This run uses the ASAP7 PDK with modified .lib files. The gates' delay, capacitance and power values were changed, so the results differ from those of the original ASAP7. The other PDK files (.lef, .gds, wire RC) are unchanged.

**src/rtl/iob_sync_handshake_tx.sv**
```systemverilog
// Source side of a four-phase req/ack crossing: holds a captured word on data_o,
// raises req_o, and waits for the synchronized ack through both phases.
module iob_sync_handshake_tx #(
   parameter int                DATA_W      = 21,
   parameter logic [DATA_W-1:0] RST_VAL     = '0,
   parameter int                SYNC_STAGES = 2
) (
   input  logic              clk_i,
   input  logic              arst_n_i,
   input  logic [DATA_W-1:0] data_i,
   input  logic              valid_i,
   output logic              ready_o,
   output logic [DATA_W-1:0] data_o,
   output logic              req_o,
   input  logic              ack_i,
   output logic              done_o,
   output logic              busy_o,
   output logic [1:0]        dbg_state_o
);

   typedef enum logic [1:0] {
      IDLE    = 2'd0,
      SETUP   = 2'd1,
      REQ     = 2'd2,
      RELEASE = 2'd3
   } state_t;

   state_t                 state_q, state_d;
   logic [SYNC_STAGES-1:0] ack_sync;
   logic                   ack_s;
   logic [DATA_W-1:0]      data_d;
   logic                   req_d;
   logic                   done_d;

   // ack_i is asynchronous to clk_i; only the last stage is ever looked at.
   always_ff @(posedge clk_i or negedge arst_n_i) begin
      if (!arst_n_i) begin
         ack_sync <= '0;
      end else begin
         ack_sync <= {ack_sync[SYNC_STAGES-2:0], ack_i};
      end
   end

   assign ack_s = ack_sync[SYNC_STAGES-1];

   // Local handshake: a word transfers on a rising edge where valid_i && ready_o.
   // valid_i may stay high; ready_o drops right after the accept and only returns
   // once the remote side has fully returned ack to zero.
   assign ready_o     = (state_q == IDLE) && !ack_s;
   assign dbg_state_o = state_q;

   always_comb begin
      state_d = state_q;
      data_d  = data_o;
      req_d   = req_o;
      done_d  = 1'b0;
      case (state_q)
         IDLE: begin
            req_d = 1'b0;
            if (valid_i && ready_o) begin
               data_d  = data_i;
               state_d = SETUP;
            end
         end
         SETUP: begin
            // data_o was loaded last edge, so it is stable before req_o rises.
            req_d   = 1'b1;
            state_d = REQ;
         end
         REQ: begin
            req_d = 1'b1;
            if (ack_s) begin
               req_d   = 1'b0;
               done_d  = 1'b1;
               state_d = RELEASE;
            end
         end
         RELEASE: begin
            req_d = 1'b0;
            if (!ack_s) begin
               state_d = IDLE;
            end
         end
         default: begin
            req_d   = 1'b0;
            state_d = IDLE;
         end
      endcase
   end

   always_ff @(posedge clk_i or negedge arst_n_i) begin
      if (!arst_n_i) begin
         state_q <= IDLE;
         data_o  <= RST_VAL;
         req_o   <= 1'b0;
         done_o  <= 1'b0;
         busy_o  <= 1'b0;
      end else begin
         state_q <= state_d;
         data_o  <= data_d;
         req_o   <= req_d;
         done_o  <= done_d;
         busy_o  <= (state_d != IDLE);
      end
   end

endmodule

```
**config.mk**
```make
export PLATFORM = asap7
export DESIGN_NAME = iob_sync_handshake_tx
export DESIGN_NICKNAME = d
export VERILOG_FILES = /design/src/rtl/iob_sync_handshake_tx.sv
export SDC_FILE = /design/constraint.sdc
export NUM_CORES = 1
export LEC_CHECK = 0
export BUFFER_PORTS_ARGS = -buffer_cell BUFx2_ASAP7_75t_R
export CORE_MARGIN = 1
export CORE_UTILIZATION = 30
export CORNER = TC
export DETAILED_ROUTE_END_ITERATION = 10
export PLACE_DENSITY = 0.54
export SLEW_MARGIN = 0
export SYNTH_ARGS = -nofsm -noshare
export SYNTH_HDL_FRONTEND = slang
export SYNTH_SLANG_ARGS = --single-unit
export TC_NLDM_LIB_FILES = /design/modified/asap7sc7p5t_AO_RVT_TT_nldm_211120.lib /design/modified/asap7sc7p5t_INVBUF_RVT_TT_nldm_220122.lib /design/modified/asap7sc7p5t_OA_RVT_TT_nldm_211120.lib /design/modified/asap7sc7p5t_SIMPLE_RVT_TT_nldm_211120.lib /design/modified/asap7sc7p5t_SEQ_RVT_TT_nldm_220123.lib
```
**constraint.sdc**
```tcl
# times in ps, capacitances in fF
create_clock -name clk_i -period 425 [get_ports clk_i]
set_input_delay 63.75 -clock clk_i [delete_from_list [all_inputs] [get_ports clk_i]]
set_output_delay 63.75 -clock clk_i [all_outputs]
set_load 2 [all_outputs]
```
**asap7_excerpts/config.mk**
```make
# Some lines of asap7/config.mk
# The design's config.mk overrides what is set with ?=.
export DONT_USE_CELLS          = *x1p*_ASAP7* *xp*_ASAP7*
export DONT_USE_CELLS          += SDF* ICG*
export PLACE_DENSITY ?= 0.60
export MIN_ROUTING_LAYER       ?= M2
export MIN_CLK_ROUTING_LAYER   ?= M4
export MAX_ROUTING_LAYER       ?= M7
```
**asap7_excerpts/tech.lef**
```lef
# Some lines of asap7/lef/asap7_tech_1x_201209.lef
LAYER M2
  TYPE ROUTING ;
  DIRECTION HORIZONTAL ;
  WIDTH 0.018 ;
  PITCH 0.045 0.036 ;
END M2
LAYER M3
  TYPE ROUTING ;
  DIRECTION VERTICAL ;
  PITCH 0.036 ;
  WIDTH 0.018 ;
END M3
LAYER M4
  TYPE ROUTING ;
  DIRECTION HORIZONTAL ;
  PITCH 0.048 ;
  WIDTH 0.024 ;
END M4
LAYER M5
  TYPE ROUTING ;
  DIRECTION VERTICAL ;
  PITCH 0.048 ;
  WIDTH 0.024 ;
END M5
LAYER M6
  TYPE ROUTING ;
  DIRECTION HORIZONTAL ;
  PITCH 0.064 ;
  WIDTH 0.032 ;
END M6
LAYER M7
  TYPE ROUTING ;
  DIRECTION VERTICAL ;
  PITCH 0.064 ;
  WIDTH 0.032 ;
  TYPE ROUTING ;
  DIRECTION VERTICAL ;
END M7
# Some lines of asap7/lef/asap7sc7p5t_28_R_1x_220121a.lef
SITE asap7sc7p5t
  CLASS CORE ;
  SIZE 0.054 BY 0.270 ;
END asap7sc7p5t
```
**asap7_excerpts/setRC.tcl**
```tcl
# Some lines of asap7/setRC.tcl
# kohm/um and fF/um, for estimates until the routed wires are extracted.
set_layer_rc -layer M2 -resistance 4.62311E-02 -capacitance 1.84542E-01
set_layer_rc -layer M3 -resistance 3.63251E-02 -capacitance 1.53955E-01
set_layer_rc -layer M4 -resistance 2.03083E-02 -capacitance 1.89434E-01
set_layer_rc -layer M5 -resistance 1.93005E-02 -capacitance 1.71593E-01
set_layer_rc -layer M6 -resistance 1.18619E-02 -capacitance 1.76146E-01
set_layer_rc -layer M7 -resistance 1.25311E-02 -capacitance 1.47030E-01
set_wire_rc -signal -resistance 3.23151E-02 -capacitance 1.73323E-01
set_wire_rc -clock -resistance 5.13971E-02 -capacitance 1.44549E-01
```
**asap7_excerpts/modified/cells.lib**
```liberty
/* Modified .lib (not the original ASAP7 values) */
/* An excerpt, not the whole library; the values are the modified ones that the flow read. Cells:
   for some kinds of gate, the type with the most instances after synthesis of the first run. Some
   cells of the worst setup path after synthesis of the first run are included. Delay tables are
   given for some arcs of that path, cut to the rows and columns near its slews and loads. Where
   several tables fit an arc's edges, the slowest sets its delay; tables that set no delay on this
   path are left out. Further tables are examples, with their first few index points only. Units and
   nominal conditions, the same in each file, are given once. Everything else is left out. */
/* /design/modified/asap7sc7p5t_AO_RVT_TT_nldm_211120.lib (modified) */
library (asap7sc7p5t_AO_RVT_TT_nldm_211120) {
  delay_model : table_lookup;
  capacitive_load_unit (1,ff);
  leakage_power_unit : "1pW";
  time_unit : "1ps";
  voltage_unit : "1V";
  nom_voltage : 0.7;
  lu_table_template (delay_template_7x7_x1) {
    variable_1 : input_net_transition;
    variable_2 : total_output_net_capacitance;
  }
  power_lut_template (power_template_7x7_x1) {
    variable_1 : input_transition_time;
    variable_2 : total_output_net_capacitance;
  }
  cell (AO21x2_ASAP7_75t_R) {
    area : 0.10206;
    leakage_power () {
      value : 327.034;
    }
    pin (Y) {
      direction : output;
      function : "(A1 * A2) + (B)";
      timing () {
        related_pin : "B";
        timing_sense : positive_unate;
        timing_type : combinational;
        when : "(!A1 * A2)";
        cell_rise (delay_template_7x7_x1) {
          index_1 ("5, 10, 20, 40");
          index_2 ("1.44, 2.88");
          values ( \
            "29.2333, 35.3643", \
            "32.6266, 38.7872", \
            "38.6953, 44.8065", \
            "48.1938, 54.2528" \
          );
        }
      }
      internal_power () {
        related_pin : "B";
        when : "(!A1 * !A2)";
        rise_power (power_template_7x7_x1) {
          index_1 ("5, 10");
          index_2 ("1.44, 2.88, 5.76");
          values ( \
            "0.113228, 0.118865, 0.123912", \
            "0.110813, 0.116186, 0.12147" \
          );
        }
      }
    }
    pin (A1) {
      direction : input;
      capacitance : 0.561902;
    }
    pin (A2) {
      direction : input;
      capacitance : 0.577518;
    }
    pin (B) {
      direction : input;
      capacitance : 0.57817;
    }
  }
}
/* /design/modified/asap7sc7p5t_INVBUF_RVT_TT_nldm_220122.lib (modified) */
library (asap7sc7p5t_INVBUF_RVT_TT_nldm_211120) {
  lu_table_template (delay_template_7x7_x1) {
    variable_1 : input_net_transition;
    variable_2 : total_output_net_capacitance;
  }
  cell (BUFx6f_ASAP7_75t_R) {
    area : 0.1458;
    leakage_power () {
      value : 777.617;
    }
    pin (Y) {
      direction : output;
      function : "A";
      timing () {
        related_pin : "A";
        timing_sense : positive_unate;
        timing_type : combinational;
        cell_rise (delay_template_7x7_x1) {
          index_1 ("20, 40, 80, 160");
          index_2 ("2.88, 5.76, 11.52, 23.04");
          values ( \
            "29.7855, 33.4196, 39.8234, 51.812", \
            "37.3126, 41.058, 47.5321, 59.5807", \
            "47.576, 51.4972, 58.084, 70.1481", \
            "61.0424, 65.3857, 72.3079, 84.4122" \
          );
        }
      }
    }
    pin (A) {
      direction : input;
      capacitance : 0.998382;
    }
  }
  cell (INVx1_ASAP7_75t_R) {
    area : 0.04374;
    leakage_power () {
      value : 82.8773;
    }
    pin (Y) {
      direction : output;
      function : "!A";
      timing () {
        related_pin : "A";
        timing_sense : negative_unate;
        timing_type : combinational;
        cell_rise (delay_template_7x7_x1) {
          index_1 ("5, 10, 20");
          index_2 ("0.72, 1.44");
          values ( \
            "7.39065, 10.5301", \
            "9.30832, 12.429", \
            "12.4047, 16.3374" \
          );
        }
      }
    }
    pin (A) {
      direction : input;
      capacitance : 0.68812;
    }
  }
}
/* /design/modified/asap7sc7p5t_OA_RVT_TT_nldm_211120.lib (modified) */
library (asap7sc7p5t_OA_RVT_TT_nldm_211120) {
  lu_table_template (delay_template_7x7_x1) {
    variable_1 : input_net_transition;
    variable_2 : total_output_net_capacitance;
  }
  cell (OA21x2_ASAP7_75t_R) {
    area : 0.10206;
    leakage_power () {
      value : 325.414;
    }
    pin (Y) {
      direction : output;
      function : "(A1 * B) + (A2 * B)";
      timing () {
        related_pin : "A1";
        timing_sense : positive_unate;
        timing_type : combinational;
        cell_rise (delay_template_7x7_x1) {
          index_1 ("5, 10, 20");
          index_2 ("1.44, 2.88");
          values ( \
            "26.2936, 30.8909", \
            "28.1895, 32.7836", \
            "32.316, 36.8404" \
          );
        }
      }
    }
    pin (A1) {
      direction : input;
      capacitance : 0.615699;
    }
    pin (A2) {
      direction : input;
      capacitance : 0.649229;
    }
    pin (B) {
      direction : input;
      capacitance : 0.635646;
    }
  }
}
/* /design/modified/asap7sc7p5t_SIMPLE_RVT_TT_nldm_211120.lib (modified) */
library (asap7sc7p5t_SIMPLE_RVT_TT_nldm_211120) {
  lu_table_template (delay_template_7x7_x1) {
    variable_1 : input_net_transition;
    variable_2 : total_output_net_capacitance;
  }
  power_lut_template (power_template_7x7_x1) {
    variable_1 : input_transition_time;
    variable_2 : total_output_net_capacitance;
  }
  cell (AND2x2_ASAP7_75t_R) {
    area : 0.08748;
    leakage_power () {
      value : 295.078;
    }
    pin (Y) {
      direction : output;
      function : "(A * B)";
      timing () {
        related_pin : "B";
        timing_sense : positive_unate;
        timing_type : combinational;
        cell_rise (delay_template_7x7_x1) {
          index_1 ("10, 20, 40");
          index_2 ("1.44, 2.88, 5.76");
          values ( \
            "36.4027, 42.64, 53.488", \
            "41.6759, 47.8672, 58.7473", \
            "50.4911, 56.8338, 67.8392" \
          );
        }
      }
      internal_power () {
        related_pin : "B";
        rise_power (power_template_7x7_x1) {
          index_1 ("5, 10, 20");
          index_2 ("1.44, 2.88, 5.76");
          values ( \
            "0.166342, 0.173873, 0.181584", \
            "0.163129, 0.170577, 0.178465", \
            "0.157342, 0.161664, 0.168543" \
          );
        }
      }
    }
    pin (A) {
      direction : input;
      capacitance : 0.565491;
    }
    pin (B) {
      direction : input;
      capacitance : 0.615797;
    }
  }
  cell (AND4x2_ASAP7_75t_R) {
    area : 0.11664;
    pin (Y) {
      direction : output;
      function : "(A * B * C * D)";
      timing () {
        related_pin : "B";
        timing_sense : positive_unate;
        timing_type : combinational;
        cell_rise (delay_template_7x7_x1) {
          index_1 ("10, 20");
          index_2 ("2.88, 5.76, 11.52");
          values ( \
            "69.3415, 82.6606, 105.22", \
            "73.1797, 86.4557, 109.01" \
          );
        }
      }
    }
    pin (A) {
      direction : input;
      capacitance : 0.695099;
    }
    pin (B) {
      direction : input;
      capacitance : 0.644851;
    }
    pin (C) {
      direction : input;
      capacitance : 0.641959;
    }
    pin (D) {
      direction : input;
      capacitance : 0.662005;
    }
  }
  cell (NAND2x1_ASAP7_75t_R) {
    area : 0.08748;
    leakage_power () {
      value : 169.698;
    }
    pin (Y) {
      direction : output;
      function : "(!A) + (!B)";
      timing () {
        related_pin : "A";
        timing_sense : negative_unate;
        timing_type : combinational;
        cell_rise (delay_template_7x7_x1) {
          index_1 ("5, 10, 20");
          index_2 ("0.72, 1.44, 2.88");
          values ( \
            "16.6034, 21.3461, 30.5965", \
            "19.348, 24.2464, 33.4659", \
            "25.2011, 30.0072, 39.341" \
          );
        }
      }
    }
    pin (A) {
      direction : input;
      capacitance : 0.851557;
    }
    pin (B) {
      direction : input;
      capacitance : 0.851685;
    }
  }
  cell (OR2x2_ASAP7_75t_R) {
    area : 0.08748;
    leakage_power () {
      value : 189.234;
    }
    pin (Y) {
      direction : output;
      function : "(A) + (B)";
      timing () {
        related_pin : "A";
        timing_sense : positive_unate;
        timing_type : combinational;
        cell_rise (delay_template_7x7_x1) {
          index_1 ("5, 10, 20");
          index_2 ("1.44, 2.88, 5.76");
          values ( \
            "24.484, 28.9485, 36.9349", \
            "26.8186, 31.3042, 39.2942", \
            "31.2747, 35.7023, 43.6892" \
          );
        }
      }
    }
    pin (A) {
      direction : input;
      capacitance : 0.57259;
    }
    pin (B) {
      direction : input;
      capacitance : 0.588463;
    }
  }
  cell (TIEHIx1_ASAP7_75t_R) {
    area : 0.04374;
    leakage_power () {
      value : 1.27141;
    }
    pin (H) {
      direction : output;
      function : "1";
    }
  }
}
/* /design/modified/asap7sc7p5t_SEQ_RVT_TT_nldm_220123.lib (modified) */
library (asap7sc7p5t_SEQ_RVT_TT_nldm_220123) {
  lu_table_template (delay_template_7x7) {
    variable_1 : input_net_transition;
    variable_2 : total_output_net_capacitance;
  }
  power_lut_template (passive_power_template_7x1) {
    variable_1 : input_transition_time;
  }
  cell (DFFASRHQNx1_ASAP7_75t_R) {
    area : 0.37908;
    leakage_power () {
      value : 429.947;
    }
    pin (QN) {
      direction : output;
      function : "IQN";
      timing () {
        related_pin : "CLK";
        timing_sense : non_unate;
        timing_type : rising_edge;
        cell_rise (delay_template_7x7) {
          index_1 ("5, 10, 20");
          index_2 ("0.72, 1.44, 2.88");
          values ( \
            "54.876, 60.4257, 69.5517", \
            "56.7214, 62.2693, 71.4015", \
            "60.3117, 65.8781, 75.0005" \
          );
        }
      }
    }
    pin (CLK) {
      direction : input;
      capacitance : 0.518447;
      internal_power () {
        when : "(!D * !RESETN * !SETN * !QN)";
        rise_power (passive_power_template_7x1) {
          index_1 ("5, 10");
          values ( \
            "0.264344, 0.261467" \
          );
        }
      }
    }
    pin (D) {
      direction : input;
      capacitance : 0.62908;
    }
    pin (RESETN) {
      direction : input;
      capacitance : 0.828565;
    }
    pin (SETN) {
      direction : input;
      capacitance : 1.20898;
    }
    ff (IQN,IQNN) {
      clear : "!SETN";
      clocked_on : "CLK";
      next_state : "!D";
      preset : "!RESETN";
    }
  }
}
```
(results with the modified .lib)
After elaboration in Yosys (flattened, before gate mapping)
Cells that the tools add are included.
W data, S select, Z words.
Cells by class
  equality and inequality tests: 3
  mux-type cells: 8
  reductions and logical operators: 7
Operators by type and width (count)
  $pmux W2 S4: 1
  $mux W2: 3
  $eq A2 B2 Y1 const B: 2
  $mux W1: 3
  $pmux W1 S3: 1
  $eq A2 B1 Y1 const B: 1
  $logic_and A1 B1 Y1: 2
  $logic_not A2 Y1: 1
  $reduce_and A2 Y1: 1
  $reduce_bool A2 Y1: 1
  $reduce_or A2 Y1: 1
  $logic_not A1 Y1: 1
Word-level totals
  register bits: 28
  input port bits: 25
  output and inout port bits: 27
  logic and storage cells: 24

Longest topological paths before layout
Gate-level depths: netlist of the first run.
  depth after elaboration: 6
  gate-level depth with buffers: 5
  mapped depth without buffers: 3

Least setup slack after synthesis of the first run
OpenSTA, ideal clock, no wires.
  path kind: register -> register
  start: register state_q[0] (netlist: dbg_state_o[0])
  end: register data_o[17]
  setup time: 27.7 ps
  data arrival time: 275.4 ps
  required time: 397.3 ps
  path slack: 121.9 ps
  cell stages (with the launch flop): 6
  path buffers: 2
  clock period less this slack: 303.1 ps
  path through: DFFASRHQNx1 > BUFx6f > AND4x2 > BUFx6f > AND2x2 > AO21x2
Between the ends
  word-level cells in the longest chain between the ends: 4
RTL lines
  from (decl): line 28  | state_t state_q, state_d;
  from (signal assigned): line 99  | state_q <= state_d;
  $logic_not A2 Y1 *: line 49, 57
  $logic_and A1 B1 Y1: line 49  | assign ready_o = (state_q == IDLE) && !ack_s;
  $logic_and A1 B1 Y1: line 60  | if (valid_i && ready_o) begin
  $reduce_and A2 Y1 (no source line) *
  to (signal assigned): line 100  | data_o <= data_d;
  to (decl): line 13  | output logic [DATA_W-1:0] data_o,
Mark *: on every way between the ends. The rest lies on a longest branch, timed or not.
A chain may end at the register's enable or synchronous reset.

Final worst setup path of the first run
Same ends and word-level chain as after synthesis.

The excerpt's cells in the synthesized netlist of the first run
Instances and area
  INVx1: count 29, area of all instances 1.268 sq um
  DFFASRHQNx1: count 28, area of all instances 10.614 sq um
  AND2x2: count 20, area of all instances 1.750 sq um
  AO21x2: count 16, area of all instances 1.633 sq um
  BUFx6f: count 4, area of all instances 0.583 sq um
  OA21x2: count 3, area of all instances 0.306 sq um
  OR2x2: count 3, area of all instances 0.262 sq um
  AND4x2: count 1, area of all instances 0.117 sq um
  NAND2x1: count 1, area of all instances 0.087 sq um
  TIEHIx1: count 1, area of all instances 0.044 sq um
  other types (4): count 12, area of all instances 1.050 sq um
  all cells: count 118, area of all instances 17.715 sq um

Slew, load and delay along the worst setup path after synthesis of the first run
OpenSTA, ideal clock, no wires.
Start of the path
  path kind: register -> register
  clock arrival at the launching flip-flop: 0.0 ps
Arc by arc
  DFFASRHQNx1: timing arc CLK to QN, transitions rise to rise, input slew 0.0 ps, load 1.00 fF, arc delay 55.2 ps
  BUFx6f: timing arc A to Y, transitions rise to rise, input slew 23.4 ps, load 4.74 fF, arc delay 33.4 ps
  AND4x2: timing arc B to Y, transitions rise to rise, input slew 17.5 ps, load 3.23 fF, arc delay 73.8 ps
  BUFx6f: timing arc A to Y, transitions rise to rise, input slew 43.6 ps, load 6.15 fF, arc delay 42.4 ps
  AND2x2: timing arc B to Y, transitions rise to rise, input slew 21.7 ps, load 0.57 fF, arc delay 38.7 ps
  AO21x2: timing arc B to Y, transitions rise to rise, input slew 14.4 ps, load 0.63 fF, arc delay 31.8 ps
At the end point
  data arrival time: 275.4 ps
  required time: 397.3 ps
  path slack: 121.9 ps

(results with the modified .lib)
==> key figures, run 1 <==
Timing
  • Pins over their slew limit: 0
  • Post-route setup TNS: 0 ps
  • Tmin final: 376 ps
  • Final period util: 0.884
  • RSZ-0062 raised after global routing: no
  • Relative slew slack: 0.378
  • Worst-Margin Slew: approximately 200 ps
  • WHS: ~6.3 ps
  • Peak Freq: 2660 MHz
  • Setup violations, final: 0
  • Clk_skew: roughly 7.7 ps
  • Hold Fails Final Rpt: 0

Synthesis
  • Most instantiated cells after synthesis: INVx1 (29), DFFASRHQNx1 (28), AND2x2 (20)
  • Share of the synthesized area in the top cell type: 0.599
  • Register area share after synthesis: 0.599
  • Synth area leader: DFFASRHQNx1
  • Most common cell in the netlist: INVx1
  • Synth cell types: 14
  • Asr flop ratio synth: 1.00
  • Top cells by area, synth: DFFASRHQNx1 (60%), AND2x2 (9.9%), AO21x2 (9.2%)
  • Ys flop type: DFFASRHQNx1
  • Post-synthesis sequential element count: 28
  • Post-Syn Area: about 18 um^2
  • Yosys warns: 1
  • Cells after Synth: between 100 and 150
  • Syn_area_per_cell: approximately 0.15 um^2

Worst setup path
  • Critical-path maximum fanout: 22
  • Worst Path Buf+Inv: 0
  • Reg2Reg Setup Slack: about 49 ps
  • Worst EP required: around 480 ps
  • Reg2reg path depth: 3
  • Arr. time, crit path: around 430 ps
  • Worst r2r src: dbg_state_o[0]
  • Slowest-stage cell, CP: AND4x2
  • Critical path's largest stage delay: roughly 140 ps
  • Critical path, cell by cell: AND4x2, AND2x2, AO21x2
  • Type of destination of the critical path: flip-flop
  • Setup CP Type: reg -> reg
  • R2R Path End: data_o[17]
  • Startpoint Class: flip-flop
  • Delay-heaviest family, CP: simple AND/OR/NAND/NOR gates
  • Worst setup path startpoint: dbg_state_o[0]

Hold path
  • Worst hold start: ack_i
  • Hold Path End: ack_sync[0]
  • Hold Path Depth: 2
  • Type of the worst min-delay path: in -> reg

Placed design
  • GPL Wtd Cong: 0.509
  • I/O Buffers: between 50 and 60
  • Placed Cells: 247
  • Post-DP HPWL: roughly 240 um

Power and ir drop
  • Max VDD drop: around 2 mV
  • P_leak: roughly 0.027 uW
  • Psw: roughly 110 uW
  • Pwr dens: roughly 13000 nW/um^2
  • Sw frac: 0.357
  • Int Power: 198 uW
  • Clk network pwr share: 0.099
  • Seq pwr share: 0.452
  • Combinational fraction of design power: 0.449

Finish
  • Area Growth Syn to Fin: 34.7%
  • Share of layout cells above drive strength 1: 0.508
  • Final cell count without fillers: 251
  • N_diodes: 0
  • # fillers: ~350
  • Final net count: 222

Die
  • Die W: ~9.7 um
  • Rows: 28
  • Total core area: ~58 um^2
  • Starting Density: 0.308
  • Ports: 52
  • Height of the die: about 9.7 um
  • Die area: between 90 and 100 um^2

Status
  • Outcome: completed

Drt
  • Drt initial violations: 22
  • Final ANT Viol Nets: 0
  • WL per Instance: roughly 1.3 um
  • DR vias: between 1k and 1.5k
  • Vias per inst: between 4 and 5
  • Drt first pass iters: 2
  • Final wirelength: 328 um
  • DRC: 0

CTS
  • Clk sinks: 28
  • CTS root buf: BUFx2
  • CTS tree: done
  • Post_cts resized: 0
  • Insertion delay to the later sink of the worst-skew pair: approximately 80 ps
  • Reg clk slew, reported paths: 71 ps
  • Worst-case clock buffer depth: 2
  • CTS H-Tree Depth: 1
  • Num CTS Buffers: 3

GRT
  • Largest net degree at the start of global routing: 29
  • Number of global-route vias before repair: approximately 1.2k
  • Grt ovf: 0
  • Global-route wire length before repair: around 520 um
  • Overall Global Routing Usage: 0.0446

Flow run
  • Max Cap Viol: 0
[final cells by class]
cell class / instances / area (um^2) / share of cell area
Sequential cell: 28 / 10.6 / 0.445
Tie cell: 28 / 1.22 / 0.0513
Timing Repair Buffer: 53 / 3.88 / 0.162
Inverter: 29 / 1.27 / 0.0531
Tap cell: 56 / 1.63 / 0.0684
Multi-Input combinational cell: 54 / 5.03 / 0.211
Clock buffer: 3 / 0.219 / 0.00916
[flip-flops by register name, indices dropped and copies added, names as in the netlist]
| signal | cells |
|---|---|
| dbg_state_o | 2 |
| ack_sync | 2 |
| data_o | 21 |
| req_o | 1 |
| busy_o | 1 |
| done_o | 1 |
[cells by family after synthesis]
family | count (synthesis) | synth area share
AND/OR/NAND/NOR | 30 | 0.150
buffers and inverters | 35 | 0.114
flip-flops | 28 | 0.599
other | 1 | 0.00247
AO/OA/AOI/OAI | 24 | 0.134
[power by group through the flow]
| stage | combinational (uW) | sequential, uW | clock, uW |
|---|---|---|---|
| after floorplan | 98.7 | 137 | 0 |
| after detailed placement | 140 | 141 | 0 |
| after CTS | 140 | 139 | 31.8 |
| after global routing | 147 | 141 | 33.1 |
| final | 138 | 139 | 30.5 |
| after global placement | 140 | 141 | 0 |
[worst max path at each step]
| stage | slack (ps) | depth (start not counted) | to |
|---|---|---|---|
| detailed placement | 58 | 3 | data_o[9] |
| global route | 35 | 3 | data_o[20] |
| floorplan | 122 | 5 | data_o[17] |
| CTS | 49 | 3 | data_o[19] |
| finish | 49 | 3 | data_o[17] |
| global placement | 63 | 3 | data_o[19] |
[stage by stage]
stage / util / cell area, um^2 / total power, uW / setup WS, ps
floorplan: - / 18.9 / 236 / 122
global placement: 0.410 / 23.6 / 281 / 62.5
detailed placement: 0.410 / 23.6 / 281 / 58.3
CTS: 0.415 / 23.9 / 311 / 48.5
global route: 0.415 / 23.9 / 321 / 34.9
finish: 0.415 / 23.9 / 308 / 49.4
[routing by layer]
metal / wire length, um / up-vias / track usage
M1: - / 475 / -
M2: 136 / 655 / 0.0985
M3: 132 / 68 / 0.0782
M4: 42 / 21 / 0.0270
M5: 16 / 0 / 0.0174
M6: 0 / 0 / 0
M7: 0 / - / 0
[timing repair]
action,4_1_cts,5_1_grt
hold buffers,1,0
endpoints found under the hold margin,1,0
setup buffers,0,0
[placed cells by master, fill, tap and decap left out]
cell         count
BUFx2           55
INVx1           29
DFFASRHQNx1     28
TIEHIx1         28
AND2x2          20
AO21x2          16
AO21x1           5
AND3x1           3
OR2x2            3
OA21x2           3
OR3x1            2
AND4x2           1
NAND2x1          1
BUFx3            1
Power figures use the tool's default switching activity.
==> inputs of run 2 (changes only) <==
--- a/config.mk
+++ b/config.mk
@@ -9,6 +9,7 @@
 export CORE_MARGIN = 1
 export CORE_UTILIZATION = 30
 export CORNER = TC
+export CTS_BUF_LIST = BUFx4_ASAP7_75t_R BUFx8_ASAP7_75t_R BUFx16f_ASAP7_75t_R
 export DETAILED_ROUTE_END_ITERATION = 10
 export PLACE_DENSITY = 0.54
 export SLEW_MARGIN = 0
(results with the modified .lib)
==> key figures, run 2 (same netlist as run 1, synthesis figures left out) <==
CTS
  • CTS root buf: BUFx4
  • Num CTS Buffers: 3
  • Reg clk slew, reported paths: 42 ps
  • CTS H-Tree Depth: 1
  • Insertion delay to the later sink of the worst-skew pair: 84 ps
  • Worst-case clock buffer depth: 2
  • CTS tree: done
  • Post_cts resized: 0
  • Clk sinks: 28

Timing
  • Final period util: 0.868
  • Clk_skew: slightly above 4 ps
  • Post-route setup TNS: 0 ps
  • Hold Fails Final Rpt: 0
  • Final WS setup: between 50 and 60 ps
  • Peak Freq: between 2000 and 3000 MHz
  • RSZ-0062 raised after global routing: no
  • Pins over their slew limit: 0
  • Worst-Margin Slew: roughly 200 ps
  • Relative slew slack: 0.388
  • Setup violations, final: 0
  • Tmin final: about 370 ps

Finish
  • Most flops, register: data_o
  • Commonest non-fill, non-tap cells in the layout: BUFx2 (52), INVx1 (29), DFFASRHQNx1 (28), TIEHIx1 (28), AND2x2 (20)
  • N_diodes: 0
  • Commonest non-fill, non-tap cell in the layout: BUFx2
  • Util after Layout: 0.416
  • Share of layout cells above drive strength 1: 0.508
  • Max reg flops: 21
  • Final net count: 222
  • Area Growth Syn to Fin: 35.2%
  • Fin area: around 24 um^2
  • # fillers: around 350

Drt
  • Final wirelength: approximately 330 um
  • Final ANT Viol Nets: 0
  • WL per Instance: 1.30 um
  • DRC: 0
  • DR vias: 1205
  • Drt initial violations: 24
  • Vias per inst: slightly below 5
  • Drt first pass iters: 2

Die
  • Total core area: ~58 um^2
  • Die W: a little under 10 um
  • Ports: 52
  • Rows: 28
  • Starting Density: 0.308
  • Die area: around 94 um^2
  • Height of the die: between 9 and 10 um

Placed design
  • Placed inst area: 23.6 um^2
  • Post-DP HPWL: approximately 240 um
  • Pre-CTS setup slack: 58.3 ps
  • GPL Wtd Cong: approximately 0.51
  • I/O Buffers: between 50 and 60

Worst setup path
  • Worst EP required: about 490 ps
  • Setup CP Type: reg -> reg
  • Arr. time, crit path: roughly 430 ps
  • Type of destination of the critical path: flip-flop
  • Critical-path maximum fanout: 22
  • Slowest-stage cell, CP: AND4x2
  • Startpoint Class: flip-flop
  • Critical path, cell by cell: AND4x2, AND2x2, AO21x2
  • Critical path's largest stage delay: 144 ps

GRT
  • Grt ovf: 0
  • Overall Global Routing Usage: 0.0446
  • Global-route wire length before repair: ~520 um
  • Largest net degree at the start of global routing: 29
  • Number of global-route vias before repair: about 1.2k

Hold path
  • Type of the worst min-delay path: in -> reg

Power and ir drop
  • P_leak: approximately 0.028 uW
  • Tot Pwr: 313 uW
  • Max VDD drop: roughly 1.8 mV
  • Pwr dens: approximately 13000 nW/um^2

Status
  • Outcome: completed

Flow run
  • Max Cap Viol: 0
## run 2: cell count changes in the layout (fill, tap and decap cells not counted)
| cell | previous run | this run |
|---|---|---|
| BUFx2 | 55 | 52 |
| BUFx4 | 0 | 3 |
## run 2: worst paths after layout
path / from / end / slack (ps) / cells past startpoint
setup / recovery: dbg_state_o[0] / data_o[17] / 56 / 3
hold / removal: ack_i / ack_sync[0] / 6 / 2
setup reg to reg: dbg_state_o[0] / data_o[17] / 56 / 3
hold reg to reg: ack_sync[0] / ack_sync[1] / 49 / 1
max in group asynchronous: arst_n_i / data_o[4] / 372 / 1
min in group asynchronous: arst_n_i / ack_sync[0] / 17 / 1
## run 2: cell type report
| type | count | area [um^2] | share of cell area |
|---|---|---|---|
| Sequential cell | 28 | 10.6 | 0.443 |
| Multi-Input combinational cell | 54 | 5.03 | 0.210 |
| Timing Repair Buffer | 53 | 3.88 | 0.162 |
| Tap cell | 56 | 1.63 | 0.0682 |
| Inverter | 29 | 1.27 | 0.0530 |
| Tie cell | 28 | 1.22 | 0.0511 |
| Clock buffer | 3 | 0.306 | 0.0128 |
## run 2: what timing repair did
item | CTS | global route
setup buffers | 0 | 0
hold endpoints to repair | 1 | 0
hold buffers | 1 | 0
## run 2: per-layer routing
metal  routed length (um)  up-vias  GRT usage
M3                    131       66     0.0782
M6                      0        0          0
M5                     15        0     0.0174
M7                      0        -          0
M4                     43       19     0.0270
M1                      -      475          -
M2                    136      645     0.0985
## run 2: critical path: cells and delay by family, from the launching register on
family           cells  cell delay [ps]
AO/OA/AOI/OAI        1               37
AND/OR/NAND/NOR      2              216
flip-flops           1               94
## run 2: through the flow
stage	hold slack, ps	instances
final	6.23	251
after global routing	3.30	251
after CTS	4.81	251
after detailed placement	51.7	247
after global placement	51.2	247
after floorplan	41.1	145
## run 2: power by group
| group | switching (uW) | internal [uW] | leakage [uW] | total [uW] |
|---|---|---|---|---|
| clock | 22.7 | 13.3 | 0.000680 | 36.0 |
| combinational | 71.9 | 66.4 | 0.0199 | 138 |
| sequential | 14.9 | 124 | 0.00721 | 139 |
| total | 109 | 204 | 0.0278 | 313 |
==> inputs of run 3 (changes only) <==
--- a/config.mk
+++ b/config.mk
@@ -11,7 +11,8 @@
 export CORNER = TC
 export CTS_BUF_LIST = BUFx4_ASAP7_75t_R BUFx8_ASAP7_75t_R BUFx16f_ASAP7_75t_R
 export DETAILED_ROUTE_END_ITERATION = 10
-export PLACE_DENSITY = 0.54
+export GPL_ROUTABILITY_DRIVEN = 0
+export PLACE_DENSITY = 0.55
 export SLEW_MARGIN = 0
 export SYNTH_ARGS = -nofsm -noshare
 export SYNTH_HDL_FRONTEND = slang
==> constraint.sdc (replaced) <==
# times in ps, capacitances in fF
create_clock -name clk_i -period 425 [get_ports clk_i]
set_input_delay 42.5 -clock clk_i [delete_from_list [all_inputs] [get_ports clk_i]]
set_output_delay 42.5 -clock clk_i [all_outputs]
set_load 2 [all_outputs]
(results with the modified .lib)
==> key figures, run 3 (same netlist as run 1, synthesis figures left out) <==
Timing
  • Tmin final: between 300 and 400 ps
  • Setup violations, final: 0
  • Final WS setup: ~56 ps
  • Clk_skew: between 4 and 5 ps
  • Post-route setup TNS: 0 ps
  • Peak Freq: around 2700 MHz
  • RSZ-0062 raised after global routing: no
  • Worst-Margin Slew: between 150 and 200 ps
  • Hold Fails Final Rpt: 0
  • Relative slew slack: 0.381
  • Final period util: 0.868
  • Pins over their slew limit: 0

GRT
  • Largest net degree at the start of global routing: 29
  • Grt ovf: 0
  • Number of global-route vias before repair: 1235
  • Overall Global Routing Usage: 0.0460
  • Global-route wire length before repair: roughly 540 um

Finish
  • Share of layout cells above drive strength 1: 0.522
  • Multi-input gate area: a little over 5 um^2
  • Max reg flops: 21
  • Register area: around 11 um^2
  • Util after Layout: 0.425
  • Commonest non-fill, non-tap cell in the layout: BUFx2
  • Area Growth Syn to Fin: 38.0%
  • N_diodes: 0
  • # fillers: ~320
  • Commonest non-fill, non-tap cells in the layout: BUFx2 (57), INVx1 (29), DFFASRHQNx1 (28), TIEHIx1 (28), AND2x2 (20)
  • Final net count: ~230
  • Most flops, register: data_o

Placed design
  • I/O Buffers: between 50 and 60
  • Pre-CTS setup slack: 57.3 ps
  • Post-DP HPWL: between 200 and 250 um

CTS
  • CTS H-Tree Depth: 1
  • Reg clk slew, reported paths: between 40 and 50 ps
  • Clk sinks: 28
  • Postcts setup bufs: 0
  • CTS tree: done
  • Num CTS Buffers: 3
  • CTS root buf: BUFx4
  • Insertion delay to the later sink of the worst-skew pair: ~86 ps
  • Worst-case clock buffer depth: 2

Die
  • Die W: 9.68 um
  • Starting Density: 0.308
  • Die area: 93.8 um^2
  • Rows: 28
  • Ports: 52
  • Total core area: between 50 and 60 um^2
  • Height of the die: around 9.7 um

Drt
  • WL M2: between 100 and 150 um
  • Final ANT Viol Nets: 0
  • Vias per inst: roughly 4.7
  • DR WL M4: 45 um
  • Drt initial violations: 12
  • DR vias: 1201
  • Final wirelength: roughly 330 um
  • WL per Instance: 1.28 um
  • M3 Wirelength: 134 um
  • Drt first pass iters: 2
  • DRC: 0

Worst setup path
  • Type of destination of the critical path: flip-flop
  • Startpoint Class: flip-flop
  • Arr. time, crit path: roughly 440 ps
  • Worst EP required: ~500 ps
  • Critical-path maximum fanout: 22
  • R2R Path End: data_o[10]
  • Reg2Reg Setup Slack: ~56 ps
  • Setup CP Type: reg -> reg
  • Reg2reg path depth: 3
  • Worst r2r src: dbg_state_o[0]

Hold path
  • Hold Path Depth: 3
  • Hold Path End: ack_sync[0]
  • Worst hold start: ack_i
  • Type of the worst min-delay path: in -> reg

Flow run
  • Max Cap Viol: 0

Power and ir drop
  • Pwr dens: between 10000 and 15000 nW/um^2
  • P_leak: 0.0289 uW
  • Max VDD drop: approximately 1.9 mV

Status
  • Outcome: completed
## run 3: changes by cell type in the layout (fill, tap and decap cells not counted)
| cell | before | now |
|---|---|---|
| BUFx6f | 0 | 1 |
| BUFx2 | 52 | 57 |
| BUFx3 | 1 | 0 |
| INVx3 | 0 | 1 |
## run 3: per-layer routing
metal / vias to the layer above / GRT usage / share of wire
M2: 619 / 0.101 / 0.42
M7: - / 0 / 0
M4: 19 / 0.0297 / 0.14
M6: 0 / 0 / 0
M3: 77 / 0.0809 / 0.41
M5: 0 / 0.0160 / 0.036
M1: 486 / - / -
## run 3: worst max path at each step
stage                              start  slack (ps)         end
after global routing      dbg_state_o[0]          42   data_o[3]
after global placement    dbg_state_o[0]          65   data_o[9]
after CTS                 dbg_state_o[0]          53  data_o[10]
after floorplan           dbg_state_o[0]         122  data_o[17]
final                     dbg_state_o[0]          56  data_o[10]
after detailed placement  dbg_state_o[0]          57   data_o[9]
## run 3: layout make-up
type,count,share of cell area
flip-flops and latches,28,0.434
tie cells,28,0.0501
repair buffers,58,0.176
clock inverters,1,0.00298
inverters,29,0.0519
clock buffers,3,0.0125
well taps,56,0.0668
multi-input cells,54,0.206
## run 3: worst max-delay path, stage by stage, from the launching register on
cell and delay, ps:
DFFASRHQNx1 94, AND4x2 143, AND2x2 72, AO21x2 38
## run 3: repair_timing
action / 4_1_cts / 5_1_grt
hold endpoints to repair: 32 / 0
hold buffers: 6 / 0
gates resized for setup: 0 / 0
## run 3: stage by stage
| stage | std cells | hold WS, ps | cell area [um^2] | power [uW] |
|---|---|---|---|---|
| floorplan | 145 | 19.9 | 18.9 | 236 |
| global placement | 247 | 51.3 | 23.6 | 282 |
| detailed placement | 247 | 52.4 | 23.6 | 282 |
| CTS | 257 | 7.24 | 24.5 | 321 |
| global route | 257 | 7.21 | 24.5 | 331 |
| finish | 257 | 8.45 | 24.5 | 317 |
## run 3: power breakdown
group | switching [uW] | internal, uW
combinational | 72.0 | 67.3
clock | 25.6 | 14.1
sequential | 14.6 | 124
total | 112 | 205
